<file path="src/rtl/sar_scan_sequencer_pkg.sv">
`default_nettype none
// +----------------------------------------------------------------------+
// | sar_scan_sequencer_pkg: shared types and helpers for the SAR scanner  |
// | Revision: 1.0                                                         |
// +----------------------------------------------------------------------+
package sar_scan_sequencer_pkg;

   localparam int MAX_CH      = 16;
   localparam int TIMEOUT_DEF = 64;

   typedef enum logic [1:0] {
      S_IDLE    = 2'd0,
      S_SETTLE  = 2'd1,
      S_CONVERT = 2'd2,
      S_RELEASE = 2'd3
   } state_t;

   typedef struct packed {
      logic       found;
      logic [3:0] idx;
   } nsb_t;

   // Lowest set bit of mask at or above index 'from'.
   function automatic nsb_t next_set_bit(input logic [MAX_CH-1:0] mask,
                                         input logic [4:0] from);
      nsb_t r;
      r = '0;
      for (int i = MAX_CH - 1; i >= 0; i--) begin
         if (mask[i] && (5'(i) >= from)) begin
            r.found = 1'b1;
            r.idx   = 4'(i);
         end
      end
      return r;
   endfunction

endpackage
`default_nettype wire

</file>
<file path="src/rtl/sar_scan_sequencer_if.sv">
`default_nettype none
// +----------------------------------------------------------------------+
// | sar_scan_sequencer_if: mux select and go/valid link to SAR controller |
// | Revision: 1.0                                                         |
// +----------------------------------------------------------------------+
interface sar_scan_sequencer_if #(
   parameter int NCH = 4,
   parameter int W   = 8
);
   logic [$clog2(NCH)-1:0] ch_sel;
   logic                   conv_go;
   logic                   conv_valid;
   logic [W-1:0]           conv_result;

   modport master (output ch_sel, output conv_go, input conv_valid, input conv_result);
   modport slave  (input ch_sel, input conv_go, output conv_valid, output conv_result);
endinterface
`default_nettype wire

</file>
<file path="src/rtl/sar_scan_sequencer_bank.sv">
`default_nettype none
// +----------------------------------------------------------------------+
// | sar_result_bank: per-channel result registers, sync write, comb read  |
// | Revision: 1.0                                                         |
// +----------------------------------------------------------------------+
module sar_result_bank #(
   parameter int NCH = 4,
   parameter int W   = 8
) (
   input  wire logic                   clk,
   input  wire logic                   rst_n,
   input  wire logic                   we,
   input  wire logic [$clog2(NCH)-1:0] waddr,
   input  wire logic [W-1:0]           wdata,
   input  wire logic [$clog2(NCH)-1:0] raddr,
   output logic      [W-1:0]           rdata
);
   logic [W-1:0] r_mem [NCH];

   always_ff @(posedge clk) begin
      if (!rst_n) begin
         for (int i = 0; i < NCH; i++) r_mem[i] <= '0;
      end else if (we) begin
         r_mem[waddr] <= wdata;
      end
   end

   // Unpopulated addresses exist when NCH is not a power of two.
   assign rdata = (32'(raddr) < NCH) ? r_mem[raddr] : '0;
endmodule
`default_nettype wire

</file>
<file path="src/rtl/sar_scan_sequencer.sv">
`default_nettype none
// +----------------------------------------------------------------------+
// | sar_scan_sequencer: multi-channel scan scheduler for the SAR datapath |
// | Revision: 1.0                                                         |
// +----------------------------------------------------------------------+
module sar_scan_sequencer
   import sar_scan_sequencer_pkg::*;
#(
   parameter int NCH      = 4,
   parameter int W        = 8,
   parameter int SETTLE_W = 4,
   parameter int TIMEOUT  = TIMEOUT_DEF
) (
   input  wire logic                   clk,
   input  wire logic                   rst_n,
   input  wire logic                   start,
   input  wire logic                   continuous,
   input  wire logic                   stop,
   input  wire logic [NCH-1:0]         ch_en,
   input  wire logic [SETTLE_W-1:0]    settle,
   sar_scan_sequencer_if.master        conv,
   input  wire logic [$clog2(NCH)-1:0] rd_addr,
   output logic      [W-1:0]           rd_data,
   output logic                        data_valid,
   output logic      [$clog2(NCH)-1:0] data_ch,
   output logic      [W-1:0]           data,
   output logic                        busy,
   output logic                        scan_done,
   output logic                        err
);
   localparam int c_cw  = $clog2(NCH);
   localparam int c_wdw = $clog2(TIMEOUT + 1);

   state_t              r_state;
   logic [NCH-1:0]      r_mask;
   logic [c_cw-1:0]     r_ch_sel;
   logic [SETTLE_W-1:0] r_cnt;
   logic [c_wdw-1:0]    r_wdog;
   logic                r_go, r_busy, r_stop, r_dv, r_sd, r_err;
   logic [c_cw-1:0]     r_dch;
   logic [W-1:0]        r_data;

   nsb_t w_first, w_next;
   logic w_we, w_stop_req;

   assign w_first    = next_set_bit(MAX_CH'(ch_en), 5'd0);
   assign w_next     = next_set_bit(MAX_CH'(r_mask), 5'(r_ch_sel) + 5'd1);
   assign w_we       = (r_state == S_CONVERT) && conv.conv_valid;
   assign w_stop_req = r_stop | stop;

   always_ff @(posedge clk) begin
      if (!rst_n) begin
         r_state  <= S_IDLE;
         r_mask   <= '0;
         r_ch_sel <= '0;
         r_cnt    <= '0;
         r_wdog   <= '0;
         r_go     <= 1'b0;
         r_busy   <= 1'b0;
         r_stop   <= 1'b0;
         r_dv     <= 1'b0;
         r_sd     <= 1'b0;
         r_err    <= 1'b0;
         r_dch    <= '0;
         r_data   <= '0;
      end else begin
         r_dv <= 1'b0;
         r_sd <= 1'b0;
         if (r_busy && stop) r_stop <= 1'b1;
         case (r_state)
            S_IDLE: begin
               if (start) begin
                  r_err <= 1'b0;
                  if (w_first.found) begin
                     r_mask   <= ch_en;
                     r_ch_sel <= c_cw'(w_first.idx);
                     r_cnt    <= settle;
                     r_busy   <= 1'b1;
                     r_state  <= S_SETTLE;
                  end else begin
                     r_sd <= 1'b1;
                  end
               end
            end
            S_SETTLE: begin
               if (r_cnt == '0) begin
                  r_go    <= 1'b1;
                  r_wdog  <= '0;
                  r_state <= S_CONVERT;
               end else begin
                  r_cnt <= r_cnt - 1'b1;
               end
            end
            S_CONVERT: begin
               if (conv.conv_valid) begin
                  r_dv    <= 1'b1;
                  r_dch   <= r_ch_sel;
                  r_data  <= conv.conv_result;
                  r_go    <= 1'b0;
                  r_state <= S_RELEASE;
               end else if (r_wdog == c_wdw'(TIMEOUT - 1)) begin
                  r_err   <= 1'b1;
                  r_go    <= 1'b0;
                  r_state <= S_RELEASE;
               end else begin
                  r_wdog <= r_wdog + 1'b1;
               end
            end
            S_RELEASE: begin
               // Controller must drop valid before the mux may move on.
               if (!conv.conv_valid) begin
                  if (w_next.found) begin
                     r_ch_sel <= c_cw'(w_next.idx);
                     r_cnt    <= settle;
                     r_state  <= S_SETTLE;
                  end else begin
                     r_sd <= 1'b1;
                     if (continuous && !w_stop_req && w_first.found) begin
                        r_mask   <= ch_en;
                        r_ch_sel <= c_cw'(w_first.idx);
                        r_cnt    <= settle;
                        r_state  <= S_SETTLE;
                     end else begin
                        r_busy  <= 1'b0;
                        r_stop  <= 1'b0;
                        r_state <= S_IDLE;
                     end
                  end
               end
            end
            default: r_state <= S_IDLE;
         endcase
      end
   end

   sar_result_bank #(.NCH(NCH), .W(W)) u_bank (
      .clk   (clk),
      .rst_n (rst_n),
      .we    (w_we),
      .waddr (r_ch_sel),
      .wdata (conv.conv_result),
      .raddr (rd_addr),
      .rdata (rd_data)
   );

   assign conv.ch_sel  = r_ch_sel;
   assign conv.conv_go = r_go;
   assign data_valid   = r_dv;
   assign data_ch      = r_dch;
   assign data         = r_data;
   assign busy         = r_busy;
   assign scan_done    = r_sd;
   assign err          = r_err;
endmodule
`default_nettype wire

</file>
<file path="src/flat_wrapper.sv">
// flat-port wrapper written by rule: the top's interface ports become plain ports
module sar_scan_sequencer_flat import sar_scan_sequencer_pkg::*;
#(
   parameter int NCH      = 4,
   parameter int W        = 8,
   parameter int SETTLE_W = 4,
   parameter int TIMEOUT  = TIMEOUT_DEF
)
  (clk, rst_n, start, continuous, stop, ch_en, settle, rd_addr, rd_data, data_valid, data_ch, data, busy, scan_done, err, conv_ch_sel, conv_conv_go, conv_conv_valid, conv_conv_result);
  sar_scan_sequencer_if #(.NCH(NCH), .W(W)) conv_i ();
  input  wire logic clk;
  input  wire logic rst_n;
  input  wire logic start;
  input  wire logic continuous;
  input  wire logic stop;
  input  wire logic [NCH-1:0] ch_en;
  input  wire logic [SETTLE_W-1:0] settle;
  input  wire logic [$clog2(NCH)-1:0] rd_addr;
  output logic      [W-1:0] rd_data;
  output logic data_valid;
  output logic      [$clog2(NCH)-1:0] data_ch;
  output logic      [W-1:0] data;
  output logic busy;
  output logic scan_done;
  output logic err;
  output wire logic [$bits(conv_i.ch_sel)-1:0] conv_ch_sel;
  output wire logic [$bits(conv_i.conv_go)-1:0] conv_conv_go;
  input wire logic [$bits(conv_i.conv_valid)-1:0] conv_conv_valid;
  input wire logic [$bits(conv_i.conv_result)-1:0] conv_conv_result;
  assign conv_ch_sel = conv_i.ch_sel;
  assign conv_conv_go = conv_i.conv_go;
  assign conv_i.conv_valid = conv_conv_valid;
  assign conv_i.conv_result = conv_conv_result;
  sar_scan_sequencer #(.NCH(NCH), .W(W), .SETTLE_W(SETTLE_W), .TIMEOUT(TIMEOUT)) u_core (.clk(clk), .rst_n(rst_n), .start(start), .continuous(continuous), .stop(stop), .ch_en(ch_en), .settle(settle), .conv(conv_i), .rd_addr(rd_addr), .rd_data(rd_data), .data_valid(data_valid), .data_ch(data_ch), .data(data), .busy(busy), .scan_done(scan_done), .err(err));
endmodule
</file>
<file path="config.mk">
export PLATFORM = ihp-sg13g2
export DESIGN_NAME = sar_scan_sequencer_flat
export DESIGN_NICKNAME = d
export VERILOG_FILES = /design/src/rtl/sar_scan_sequencer_pkg.sv /design/src/rtl/sar_scan_sequencer_if.sv /design/src/rtl/sar_scan_sequencer_bank.sv /design/src/rtl/sar_scan_sequencer.sv /design/src/flat_wrapper.sv
export SDC_FILE = /design/constraint.sdc
export NUM_CORES = 1
export LEC_CHECK = 0
export BUFFER_PORTS_ARGS = -buffer_cell sg13g2_buf_2
export CAP_MARGIN = 20
export CORE_ASPECT_RATIO = 0.6
export CORE_UTILIZATION = 29
export DETAILED_ROUTE_END_ITERATION = 7
export PLACE_DENSITY = 0.53
export SLEW_MARGIN = 25
export SYNTH_ARGS = -nofsm -noshare
export SYNTH_HDL_FRONTEND = slang
export SYNTH_HIERARCHICAL = 1
export SYNTH_SLANG_ARGS = --single-unit
</file>
<file path="constraint.sdc">
create_clock -name clk -period 2.9 [get_ports clk]
set_clock_uncertainty 0.15 [all_clocks]
set_input_delay 0.145 -clock clk [delete_from_list [all_inputs] [get_ports clk]]
set_output_delay 0.145 -clock clk [all_outputs]
set_load 0.02 [all_outputs]
</file>
==> metrics.md, run 1 <==
| Metric | Value |
|---|---|
| Status | finished, violations left |
| Failing checks | max-fanout violations |
| # nets final | 537 |
| Bufs on Longest Clock Path | 2 |
| WP data required | 2920 ps |
| Area growth from synthesis to layout | 28.82% |
| DP Wirelength | 9.534 mm |
| Switching power | 0.0006422 W |
| Final Hold Fails | 0 |
| Number of remaining DRC errors | 0 |
| Reg clk slew, reported paths | 30 ps |
| All-Layer GR Usage | 5.318% |
| Core ar. | 0.02166 mm^2 |
| HP Class | input port to flip-flop |
| Cell Area, Synth | 0.006372 mm^2 |
| DR WL/cell | 23.98 um |
| Clk pwr share | 39.7% |
| Port Buffers | 48 |
| Fill cells | 1,380 |
| DR vias | 2,962 |
| Total global routing overflow | 0 |
| PnR Total Power | 0.003013 W |
| Worst Setup Path Type | flip-flop to flip-flop |
| Worst Hold Launch | settle[2] |
| Fin Hold WS | 38.03 ps |
| CTS Buf Count | 17 |
| R2R cell count | 9 |
| Max-fanout violation count | 1 |
| Final Slew Violations | 0 |
| R2R setup slack | 1270 ps |
| Final period utilization | 56.30% |
| Post-DRT Antenna Nets | 0 |
| Root buf cell | buf_8 |
| F_max | 0.6124 GHz |
| Max Cap Violations | 0 |
| Min Tclk post-route | 1633 ps |
| Full die area | 0.03391 mm^2 |
| Clk Latency, worst-skew pair | 300 ps |
| Power Dens Cells | 367.1 mW/mm^2 |
| Unrepaired setup endpoints after global routing | false |
| Worst Setup SP | u_core/r_state[1] |
| Vias in the first global route | 3,141 |
| Slew HR | 87.16% |
| Total Wirelength | 12.59 mm |
| N_diodes | 0 |
| Syn Inst Count | 359 |
| Die H | 149.8 um |
| Synth warnings | 5 |
| Initial antenna violation count | 0 |
| DR vias/cell | 5.642 |
| Final setup TNS | 0 ps |
| Rows | 30 |
| Die width | 226.4 um |
| Crit path DAT | 1650 ps |
| RePlAce Congestion | 0.4986 |
| Max H-tree Level | 4 |
| Hold depth | 5 |
| Sw frac | 21.32% |
| Pin count of the biggest net entering global routing | 17 |
| Mean Syn Cell Area | 17.75 um^2 |
| Clock tree from TritonCTS | done |
| Sequential Power Share | 46.0% |
| Initial core utilization | 29.41% |
| CP endpoint kind | flip-flop |
| Final setup viols | 0 |
| Pint | 0.002370 W |
| DRT Pass-1 Iters | 4 |
| Tap cell count | 0 |
| Maximum VDD drop | 4291 uV |
| Share of cells above drive strength 1 | 13.71% |
| Launch point of the worst reg-to-reg path | u_core/r_state[1] |
| Leak | 884.9 nW |
| Critical Path Source Type | flip-flop |
| Comb pwr share | 14.3% |
| Clock Sinks | 66 |
| Sequential area share after synthesis | 50.74% |
| Drt initial violations | 131 |
| Worst Path Max Fanout | 8 |
| Netlist cell types | 35 |
| #FFs+latches synth | 66 |
| IO Count | 49 |
| Least-Margin Pin Slew | 321.9 ps |
| First-pass GRT wire length | 20.20 mm |
placed cells by master (no fill, tap or decap), drive strengths merged:
| master | netlist | final |
|---|---|---|
| buf | 21 | 90 |
| dfrbpq | 66 | 66 |
| tiehi | 2 | 66 |
| inv | 26 | 40 |
| o21ai | 38 | 38 |
| nand2 | 35 | 35 |
| nand3 | 34 | 34 |
| a21oi | 32 | 32 |
| dlygate4sd3 | 0 | 19 |
| nor2 | 16 | 16 |
| and2 | 14 | 14 |
| nor3 | 12 | 12 |
| mux2 | 10 | 10 |
| mux4 | 8 | 8 |
| nand2b | 7 | 7 |
| or3 | 6 | 6 |
| nand3b | 5 | 5 |
| a221oi | 5 | 5 |
| nand4 | 4 | 4 |
| a21o | 4 | 4 |
| nor4 | 4 | 4 |
| a22oi | 2 | 2 |
| or4 | 2 | 2 |
| and4 | 2 | 2 |
| or2 | 2 | 2 |
| nor2b | 2 | 2 |
path summary, 6_finish.rpt:
check,to
worst max-delay path,u_core/u_bank/r_mem[2][2]
worst min-delay path,u_core/r_cnt[2]
worst max register to register,u_core/u_bank/r_mem[2][2]
worst min register to register,u_core/r_wdog[6]
cell type report:
class	instances	area (um^2)	area share (%)
repair buffers	92	927.2	11.30
clock buffers	17	749.3	9.129
multi-input cells	244	2602	31.70
clock inverters	14	76.20	0.9284
inverters	26	141.5	1.724
tie cells	66	479.0	5.836
flip-flops and latches	66	3233	39.39
cells by family (layout without fill, tap and decap cells):
kind of cell	Yosys count	in the layout	synth area share (%)
flops	66	66	50.74
simple gates	145	145	20.87
other cells	2	66	0.2278
compound gates	81	81	12.33
buf+inv	47	149	8.201
mux	18	18	7.631
state kept, by name, indices dropped and copies added, names as in the netlist:
signal,flops
u_core/err,1
u_core/r_stop,1
u_core/data,8
u_core/conv.ch_sel,2
u_core/u_bank/r_mem,32
u_core/scan_done,1
u_core/r_wdog,7
u_core/data_valid,1
u_core/data_ch,2
u_core/r_cnt,4
u_core/r_mask,3
u_core/busy,1
u_core/conv.conv_go,1
u_core/r_state,2
cell usage after synthesis (all sizes together):
library cell	n	share of area (%)
dfrbpq	66	51
o21ai	38	5.4
nand2	35	4.0
nand3	34	4.8
a21oi	32	4.6
inv	26	2.2
buf	21	6.0
nor2	16	1.8
and2	14	2.0
nor3	12	1.7
mux2	10	2.8
mux4	8	4.8
nand2b	7	1.2
or3	6	1.2
a221oi	5	1.1
nand3b	5	1.0
a21o	4	0.80
nand4	4	0.68
nor4	4	0.85
a22oi	2	0.34
and4	2	0.46
nor2b	2	0.34
or2	2	0.31
or4	2	0.46
tiehi	2	0.23
metrics by stage:
step / utilization, % / std cells / cell area (um^2) / worst slack, ps
floorplan: - / 423 / 6837 / 1521
global placement: 32.65 / 475 / 7073 / 1302
detailed placement: 32.65 / 475 / 7073 / 1261
CTS: 37.89 / 525 / 8208 / 1267
global route: 37.89 / 525 / 8208 / 1051
finish: 37.89 / 525 / 8208 / 1267
repair_timing:
item,in CTS,in global routing
hold buffers,19,0
gates resized for setup,0,0
setup buffers,0,0
endpoints found under the hold margin,43,0
power by group through the flow:
stage	clock network [W]	registers [W]	logic, W
2_1_floorplan	0	0.00141	0.000302
3_3_place_gp	0	0.00140	0.000412
3_5_place_dp	0	0.00140	0.000410
4_1_cts	0.00121	0.00139	0.000429
5_1_grt	0.00125	0.00140	0.000480
6_report	0.00120	0.00139	0.000430
metal layers:
metal   wire (um)  share of wire [%]  track usage, %
Metal2       6286                 50           12.35
Metal4         97               0.77               0
Metal3       6203                 49           9.259
Metal5          2              0.016               0
critical path, cell delays in order (launching register included):
cell      delay (ps)
dfrbpq_1         180
inv_1             50
nor2_1           120
nand2_1          220
inv_1            140
nand3b_1         160
buf_1            180
buf_1            180
nand3_1           80
o21ai_1           50
No activity file was read; power rests on OpenSTA's default activity.
==> inputs of run 2 (changes only) <==
PLACE_DENSITY = 0.55   (was 0.53)
clock period = 1.5 ns   (was 2.9 ns; I/O delays follow)
==> run 2 against run 1 <==
- the run still ends with max-fanout violations unresolved
- fmax rose by 14%
- register-to-register slack got worse by 1200 ps
- clock power up 90%
- die area is the same
- cell area increased by 2.7%
- global-route usage down 0.13 points
- cell count grew 4.4%
- sequential cell count unchanged
- critical endpoint is now u_core/r_stop
- largest power group unchanged
==> metrics.md, run 2 (synthesis results as in run 1) <==
| Metric | Value |
|---|---|
| Status | finished, violations left (unchanged) |
| Failing checks | max-fanout violations (unchanged) |
| Slew HR | 88.77% (was 87.16%) |
| Initial core utilization | 29.41% (unchanged) |
| Max-fanout violation count | 1 (unchanged) |
| Clock tree from TritonCTS | done (unchanged) |
| Max reg flops | 32 (unchanged) |
| Total global routing overflow | 0 (unchanged) |
| Drt initial violations | 171 (was 131) |
| All-Layer GR Usage | 5.191% (was 5.318%) |
| R2R setup slack | 60 ps (was 1270 ps) |
| Post-route cell area | 0.008432 mm^2 (was 0.008208 mm^2) |
| CTS Buf Count | 17 (unchanged) |
| Switching power | 0.001239 W (was 0.0006422 W) |
| Maximum VDD drop | 12,960 uV (was 4291 uV) |
| Area growth from synthesis to layout | 32.32% (was 28.82%) |
| Worst Hold Launch | continuous (was settle[2]) |
| CP endpoint kind | flip-flop (unchanged) |
| # nets final | 560 (was 537) |
| Worst Path Max Fanout | 5 (was 8) |
| DRT Pass-1 Iters | 4 (unchanged) |
| Share of cells above drive strength 1 | 14.96% (was 13.71%) |
| Port Buffers | 48 (unchanged) |
| Number of remaining DRC errors | 0 (unchanged) |
| Leak | 872.8 nW (was 884.9 nW) |
| Post-DRT Antenna Nets | 0 (unchanged) |
| Least-Margin Pin Slew | 281.5 ps (was 321.9 ps) |
| Full die area | 0.03391 mm^2 (unchanged) |
| Biggest register | u_core/u_bank/r_mem (unchanged) |
| Reg2Reg Capture Point | u_core/r_stop (was u_core/u_bank/r_mem[2][2]) |
| HP Class | input port to flip-flop (unchanged) |
| Max H-tree Level | 4 (unchanged) |
| Max Cap Violations | 0 (unchanged) |
| Sequential Power Share | 45.8% (was 46.0%) |
| Pin count of the biggest net entering global routing | 17 (unchanged) |
| Reg clk slew, reported paths | 30 ps (about the same) |
| Clk pwr share | 38.9% (was 39.7%) |
| Worst Setup Path Type | flip-flop to flip-flop (unchanged) |
| First-pass GRT wire length | 20.04 mm (was 20.20 mm) |
| Min Tclk post-route | 1435 ps (was 1633 ps) |
| Fin Hold WS | 131.6 ps (was 38.03 ps) |
| Hold depth | 6 (was 5) |
| Final Slew Violations | 0 (unchanged) |
| Hold endpoint | u_core/r_state[0] (was u_core/r_cnt[2]) |
| Initial antenna violation count | 0 (unchanged) |
| Bufs on Longest Clock Path | 2 (unchanged) |
| Pint | 0.004627 W (was 0.002370 W) |
| Sw frac | 21.12% (was 21.32%) |
| Most frequent cells in the layout | 66 x dfrbpq_1, 66 x tiehi, 53 x buf_2, 40 x inv_1, 39 x buf_1 (was 66 x dfrbpq_1, 66 x tiehi, 48 x buf_2, 40 x inv_1, 38 x o21ai_1) |
| Comb pwr share | 15.3% (was 14.3%) |
| DP Wirelength | 9.600 mm (was 9.534 mm) |
| Vias in the first global route | 3,171 (was 3,141) |
| Die H | 149.8 um (unchanged) |
| RePlAce Congestion | 0.4811 (was 0.4986) |
| DR WL/cell | 22.97 um (was 23.98 um) |
| DR vias/cell | 5.445 (was 5.642) |
| Final setup viols | 0 (unchanged) |
| IO Count | 49 (unchanged) |
| Clk Latency, worst-skew pair | 290 ps (was 300 ps) |
| Core ar. | 0.02166 mm^2 (unchanged) |
| PnR Total Power | 0.005866 W (was 0.003013 W) |
| Launch point of the worst reg-to-reg path | u_core/conv.ch_sel[0] (was u_core/r_state[1]) |
| Tap cell count | 0 (unchanged) |
| Power Dens Cells | 695.7 mW/mm^2 (was 367.1 mW/mm^2) |
| DR vias | 2,984 (was 2,962) |
| Util after Layout | 38.92% (was 37.89%) |
| WP data required | 1520 ps (was 2920 ps) |
| R2R cell count | 5 (was 9) |
| F_max | 0.6967 GHz (was 0.6124 GHz) |
| Critical Path Source Type | flip-flop (unchanged) |
| Total Wirelength | 12.59 mm (about the same) |
| Final setup TNS | 0 ps (unchanged) |
| Final period utilization | 95.69% (was 56.30%) |
| Clock Sinks | 66 (unchanged) |
| Post-DP Area | 0.007141 mm^2 (was 0.007073 mm^2) |
| Final Hold Fails | 0 (unchanged) |
| Worst Setup SP | u_core/conv.ch_sel[0] (was u_core/r_state[1]) |
| Root buf cell | buf_8 (unchanged) |
| Rows | 30 (unchanged) |
| Die width | 226.4 um (unchanged) |
| N_diodes | 0 (unchanged) |
| Crit path DAT | 1460 ps (was 1650 ps) |
[run 2: worst max path at each step]
| stage | to | slack (ps) | depth (start not counted) |
|---|---|---|---|
| final | u_core/r_stop | 60 | 5 |
| after global routing | u_core/conv.ch_sel[1] | -30 | 9 |
| after CTS | u_core/conv.ch_sel[1] | 40 | 6 |
| after detailed placement | u_core/conv.ch_sel[1] | 40 | 6 |
| after global placement | u_core/r_cnt[0] | 90 | 5 |
| after floorplan | u_core/u_bank/r_mem[0][1] | 120 | 10 |
[run 2: area by class of cell]
cell class	instances	area, um^2
multi-input combinational	244	2616
clock inverter	14	76.20
clock buffer	17	749.3
sequential	66	3233
inverter	26	141.5
tie	66	479.0
timing repair buffer	115	1136
fill	1379	13230
[run 2: through the flow]
stage	std cells	setup slack, ps
5_1_grt	548	-32.62
6_report	548	64.69
3_5_place_dp	484	43.81
3_3_place_gp	484	92.95
4_1_cts	536	40.69
2_1_floorplan	423	120.5
[run 2: repair_timing]
item	4_1_cts	5_1_grt
hold buffers	21	0
setup buffers	0	12
endpoints found under the hold margin	58	0
gates resized for setup	0	5
endpoints found under the setup margin	0	18
[run 2: power groups by stage]
stage / clock network [W] / logic (W) / registers, W
floorplan: 0 / 0.000584 / 0.00272
global placement: 0 / 0.000801 / 0.00270
detailed placement: 0 / 0.000808 / 0.00271
CTS: 0.00232 / 0.000849 / 0.00269
global route: 0.00240 / 0.00101 / 0.00270
finish: 0.00228 / 0.000896 / 0.00269
[run 2: critical path: stages (launching register included)]
cell and delay (ps):
dfrbpq_1 220, nand2b_1 170, a22oi_1 180, nor3_1 90
nor3_1 110, dlygate4sd3_1 390
[run 2: routing by layer]
layer   wire length [um]  vias up  GRT usage (%)
Metal2              6535     1345          12.25
Metal4               106        0              0
Metal5                 0        -              0
Metal1                 -     1626              -
Metal3              5948       13          8.897
==> inputs of run 3 (changes only) <==
ABC_AREA = 1   (was default)
==> run 3 against run 2 <==
- the flow still finishes with violations (max-fanout violations)
- worst hold slack got worse by 93 ps
- sequential share of layout area fell by 0.25 points
- via count rose by 12%
- critical path type unchanged
==> metrics.md, run 3 <==
| Metric | Value |
|---|---|
| DR WL/cell | 22.21 um (was 22.97 um) |
| Total Wirelength | 13.86 mm (was 12.59 mm) |
| Final setup TNS | 0 ps (unchanged) |
| Slowest cell on the critical path | dfrbpq_1 (was dlygate4sd3_1) |
| Pin count of the biggest net entering global routing | 17 (unchanged) |
| IO Count | 49 (unchanged) |
| Initial core utilization | 30.36% (was 29.41%) |
| Synth warnings | 5 (unchanged) |
| Final Slew Violations | 0 (unchanged) |
| HP Class | input port to flip-flop (unchanged) |
| Max-fanout violation count | 1 (unchanged) |
| Unrepaired setup endpoints after global routing | false |
| Number of remaining DRC errors | 0 (unchanged) |
| Status | finished, violations left (unchanged) |
| First-pass GRT wire length | 21.48 mm (was 20.04 mm) |
| DR vias/cell | 5.357 (was 5.445) |
| Clock Sinks | 66 (unchanged) |
| CTS Buf Count | 17 (unchanged) |
| DP Wirelength | 10.93 mm (was 9.600 mm) |
| Inst Count DP | 566 (was 484) |
| Initial antenna violation count | 0 (unchanged) |
| Most frequent cells in the layout | 106 x nand2_1, 66 x tiehi, 65 x dfrbpq_1, 63 x inv_1, 50 x buf_2 (was 66 x dfrbpq_1, 66 x tiehi, 53 x buf_2, 40 x inv_1, 39 x buf_1) |
| Clock tree from TritonCTS | done (unchanged) |
| Bufs on Longest Clock Path | 2 (unchanged) |
| DR vias | 3,343 (was 2,984) |
| F_max | 0.7066 GHz (was 0.6967 GHz) |
| Failing checks | max-fanout violations (unchanged) |
| # nets final | 636 (was 560) |
| CP top delay family | simple AND/OR/NAND/NOR gates (was buffers and inverters) |
| Main area contributors after synthesis | dfrbpq_1 51%, nand2_1 12%, a21oi_1 6.6% (was dfrbpq_1 51%, o21ai_1 5.4%, nand3_1 4.8%) |
| Reg clk slew, reported paths | 30 ps (about the same) |
| Netlist cell types | 25 (was 35) |
| All-Layer GR Usage | 5.681% (was 5.191%) |
| Buffer and inverter count on the worst path | 3 (was 1) |
| Full die area | 0.03378 mm^2 (was 0.03391 mm^2) |
| Final Hold Fails | 0 (unchanged) |
| Vias in the first global route | 3,507 (was 3,171) |
| Drt initial violations | 168 (was 171) |
| #FFs+latches synth | 66 (unchanged) |
| Final period utilization | 94.34% (was 95.69%) |
| Leak | 817.9 nW (was 872.8 nW) |
| CP cell instances | inv_2 > nor2_2 > inv_2 > nor2_2 > nand2_2 > nor2b_2 > nand2_2 > buf_1 > nand3_1 > nand2_1 (was nand2b_1 > a22oi_1 > nor3_1 > nor3_1 > dlygate4sd3_1) |
| Post-DRT Antenna Nets | 0 (unchanged) |
| CP endpoint kind | flip-flop (unchanged) |
| Launch point of the worst reg-to-reg path | u_core/r_state[1] (was u_core/conv.ch_sel[0]) |
| Share of cells above drive strength 1 | 15.71% (was 14.96%) |
| Tap cell count | 0 (unchanged) |
| Sequential area share after synthesis | 50.99% (was 50.74%) |
| Root buf cell | buf_8 (unchanged) |
| DRT Pass-1 Iters | 4 (unchanged) |
| Worst Hold Launch | ch_en[0] (was continuous) |
| Commonest non-fill, non-tap cell in the layout | nand2_1 |
| Cell Area, Synth | 0.006341 mm^2 (was 0.006372 mm^2) |
| Most frequent cells after synthesis | 106 x nand2_1, 66 x dfrbpq_1, 50 x inv_1 (was 66 x dfrbpq_1, 38 x o21ai_1, 34 x nand2_1, 34 x nand3_1, 31 x a21oi_1) |
| Port Buffers | 48 (unchanged) |
| WP data required | 1520 ps (about the same) |
| Mean Syn Cell Area | 14.28 um^2 (was 17.75 um^2) |
| Primary FF master, synth | dfrbpq_1 (unchanged) |
| Total length of routed Metal4 wires | 325 um (was 106 um) |
| N_diodes | 0 (unchanged) |
| Biggest register | u_core/u_bank/r_mem (unchanged) |
| Die H | 149.5 um (was 149.8 um) |
| Max H-tree Level | 4 (unchanged) |
| Crit path DAT | 1440 ps (was 1460 ps) |
| Rows | 29 (was 30) |
| Die width | 225.9 um (was 226.4 um) |
| Min Tclk post-route | 1415 ps (was 1435 ps) |
| Worst Path Max Fanout | 5 (unchanged) |
| Power Dens Cells | 743.5 mW/mm^2 (was 695.7 mW/mm^2) |
| Critical Path Source Type | flip-flop (unchanged) |
| Max reg flops | 32 (unchanged) |
| RePlAce Congestion | 0.4671 (was 0.4811) |
| PnR Total Power | 0.006314 W (was 0.005866 W) |
| Fin Hold WS | 38.50 ps (was 131.6 ps) |
| Clk Latency, worst-skew pair | 290 ps (about the same) |
| Worst Setup Path Type | flip-flop to flip-flop (unchanged) |
| Top-count cell post-synth | nand2_1 (was dfrbpq_1) |
| Final Non-Filler Cells | 624 (was 548) |
| Area leader, netlist | dfrbpq_1 (unchanged) |
| Area growth from synthesis to layout | 33.91% (was 32.32%) |
| CP peak stage delay | 220 ps (was 390 ps) |
| Maximum VDD drop | 12,550 uV (was 12,960 uV) |
| Syn Inst Count | 444 (was 359) |
| Final setup viols | 0 (unchanged) |
| Total global routing overflow | 0 (unchanged) |
| Core ar. | 0.02089 mm^2 (was 0.02166 mm^2) |
| Wl on Metal2 | 6.420 mm (was 6.535 mm) |
| Slew HR | 88.36% (was 88.77%) |
| Worst Setup SP | u_core/r_state[1] (was u_core/conv.ch_sel[0]) |
| Least-Margin Pin Slew | 292.0 ps (was 281.5 ps) |
| Max Cap Violations | 0 (unchanged) |
| Top cell type's share of synthesized area | 50.99% (was 50.74%) |
| Metal3 WL | 7.093 mm (was 5.948 mm) |
[run 3: where the power goes]
| part | switching (W) | internal, W |
|---|---|---|
| Combinational | 0.000711 | 0.000442 |
| Sequential | 0.000143 | 0.00275 |
| Clock | 0.000644 | 0.00162 |
| Total | 0.00150 | 0.00481 |
[run 3: cell type report]
| type | count | area [um^2] |
|---|---|---|
| flip-flops and latches | 66 | 3235 |
| inverters | 57 | 339.3 |
| fillers | 1325 | 12400 |
| clock buffers | 17 | 749.3 |
| repair buffers | 97 | 983.4 |
| multi-input cells | 307 | 2629 |
| tie cells | 66 | 479.0 |
| clock inverters | 14 | 76.20 |
[run 3: path summary, 6_finish.rpt]
| path | end | slack, ps | cells past startpoint |
|---|---|---|---|
| worst max register to register | u_core/u_bank/r_mem[2][3] | 80 | 10 |
| worst min-delay path | u_core/scan_done | 40 | 6 |
| worst min register to register | u_core/u_bank/r_mem[2][7] | 150 | 2 |
| worst max-delay path | u_core/u_bank/r_mem[2][3] | 80 | 10 |
[run 3: tightest hold or removal path: stages]
cell and delay (ps):
buf_2 60, nor2_1 40, nand3_1 60, nor2_1 60, a21oi_1 100, nor2_1 40
[run 3: metrics by stage]
step | setup WS [ps] | area (um^2) | util (%)
2_1_floorplan | 30.52 | 6806 | -
3_3_place_gp | 87.90 | 7270 | 34.80
3_5_place_dp | 69.68 | 7270 | 34.80
4_1_cts | 56.15 | 8406 | 40.24
5_1_grt | 5.651 | 8491 | 40.65
6_report | 84.85 | 8491 | 40.65
[run 3: repair_timing]
item,CTS,global route
resized for setup,0,5
hold endpoints to repair,62,0
hold buffers,19,0
setup endpoints to repair,0,23
setup buffers,0,8
[run 3: cell families (layout without fill, tap and decap cells)]
| kind of cell | count (synthesis) | count (layout) | share of synthesized area (%) |
|---|---|---|---|
| AOI/OAI and AO/OA | 94 | 94 | 13.73 |
| and+or+nand+nor | 211 | 211 | 27.21 |
| DFF | 66 | 66 | 50.99 |
| buffers and inverters | 69 | 185 | 7.382 |
| xor gates and xnor gates | 2 | 2 | 0.4578 |
| other | 2 | 66 | 0.2289 |
[run 3: metal layers]
metal / track usage, % / part of all wire, % / vias to the layer above
Metal1: - / - / 1769
Metal2: 12.02 / 46 / 1501
Metal3: 10.78 / 51 / 71
Metal4: 0 / 2.3 / 2
Metal5: 0 / 0.14 / -
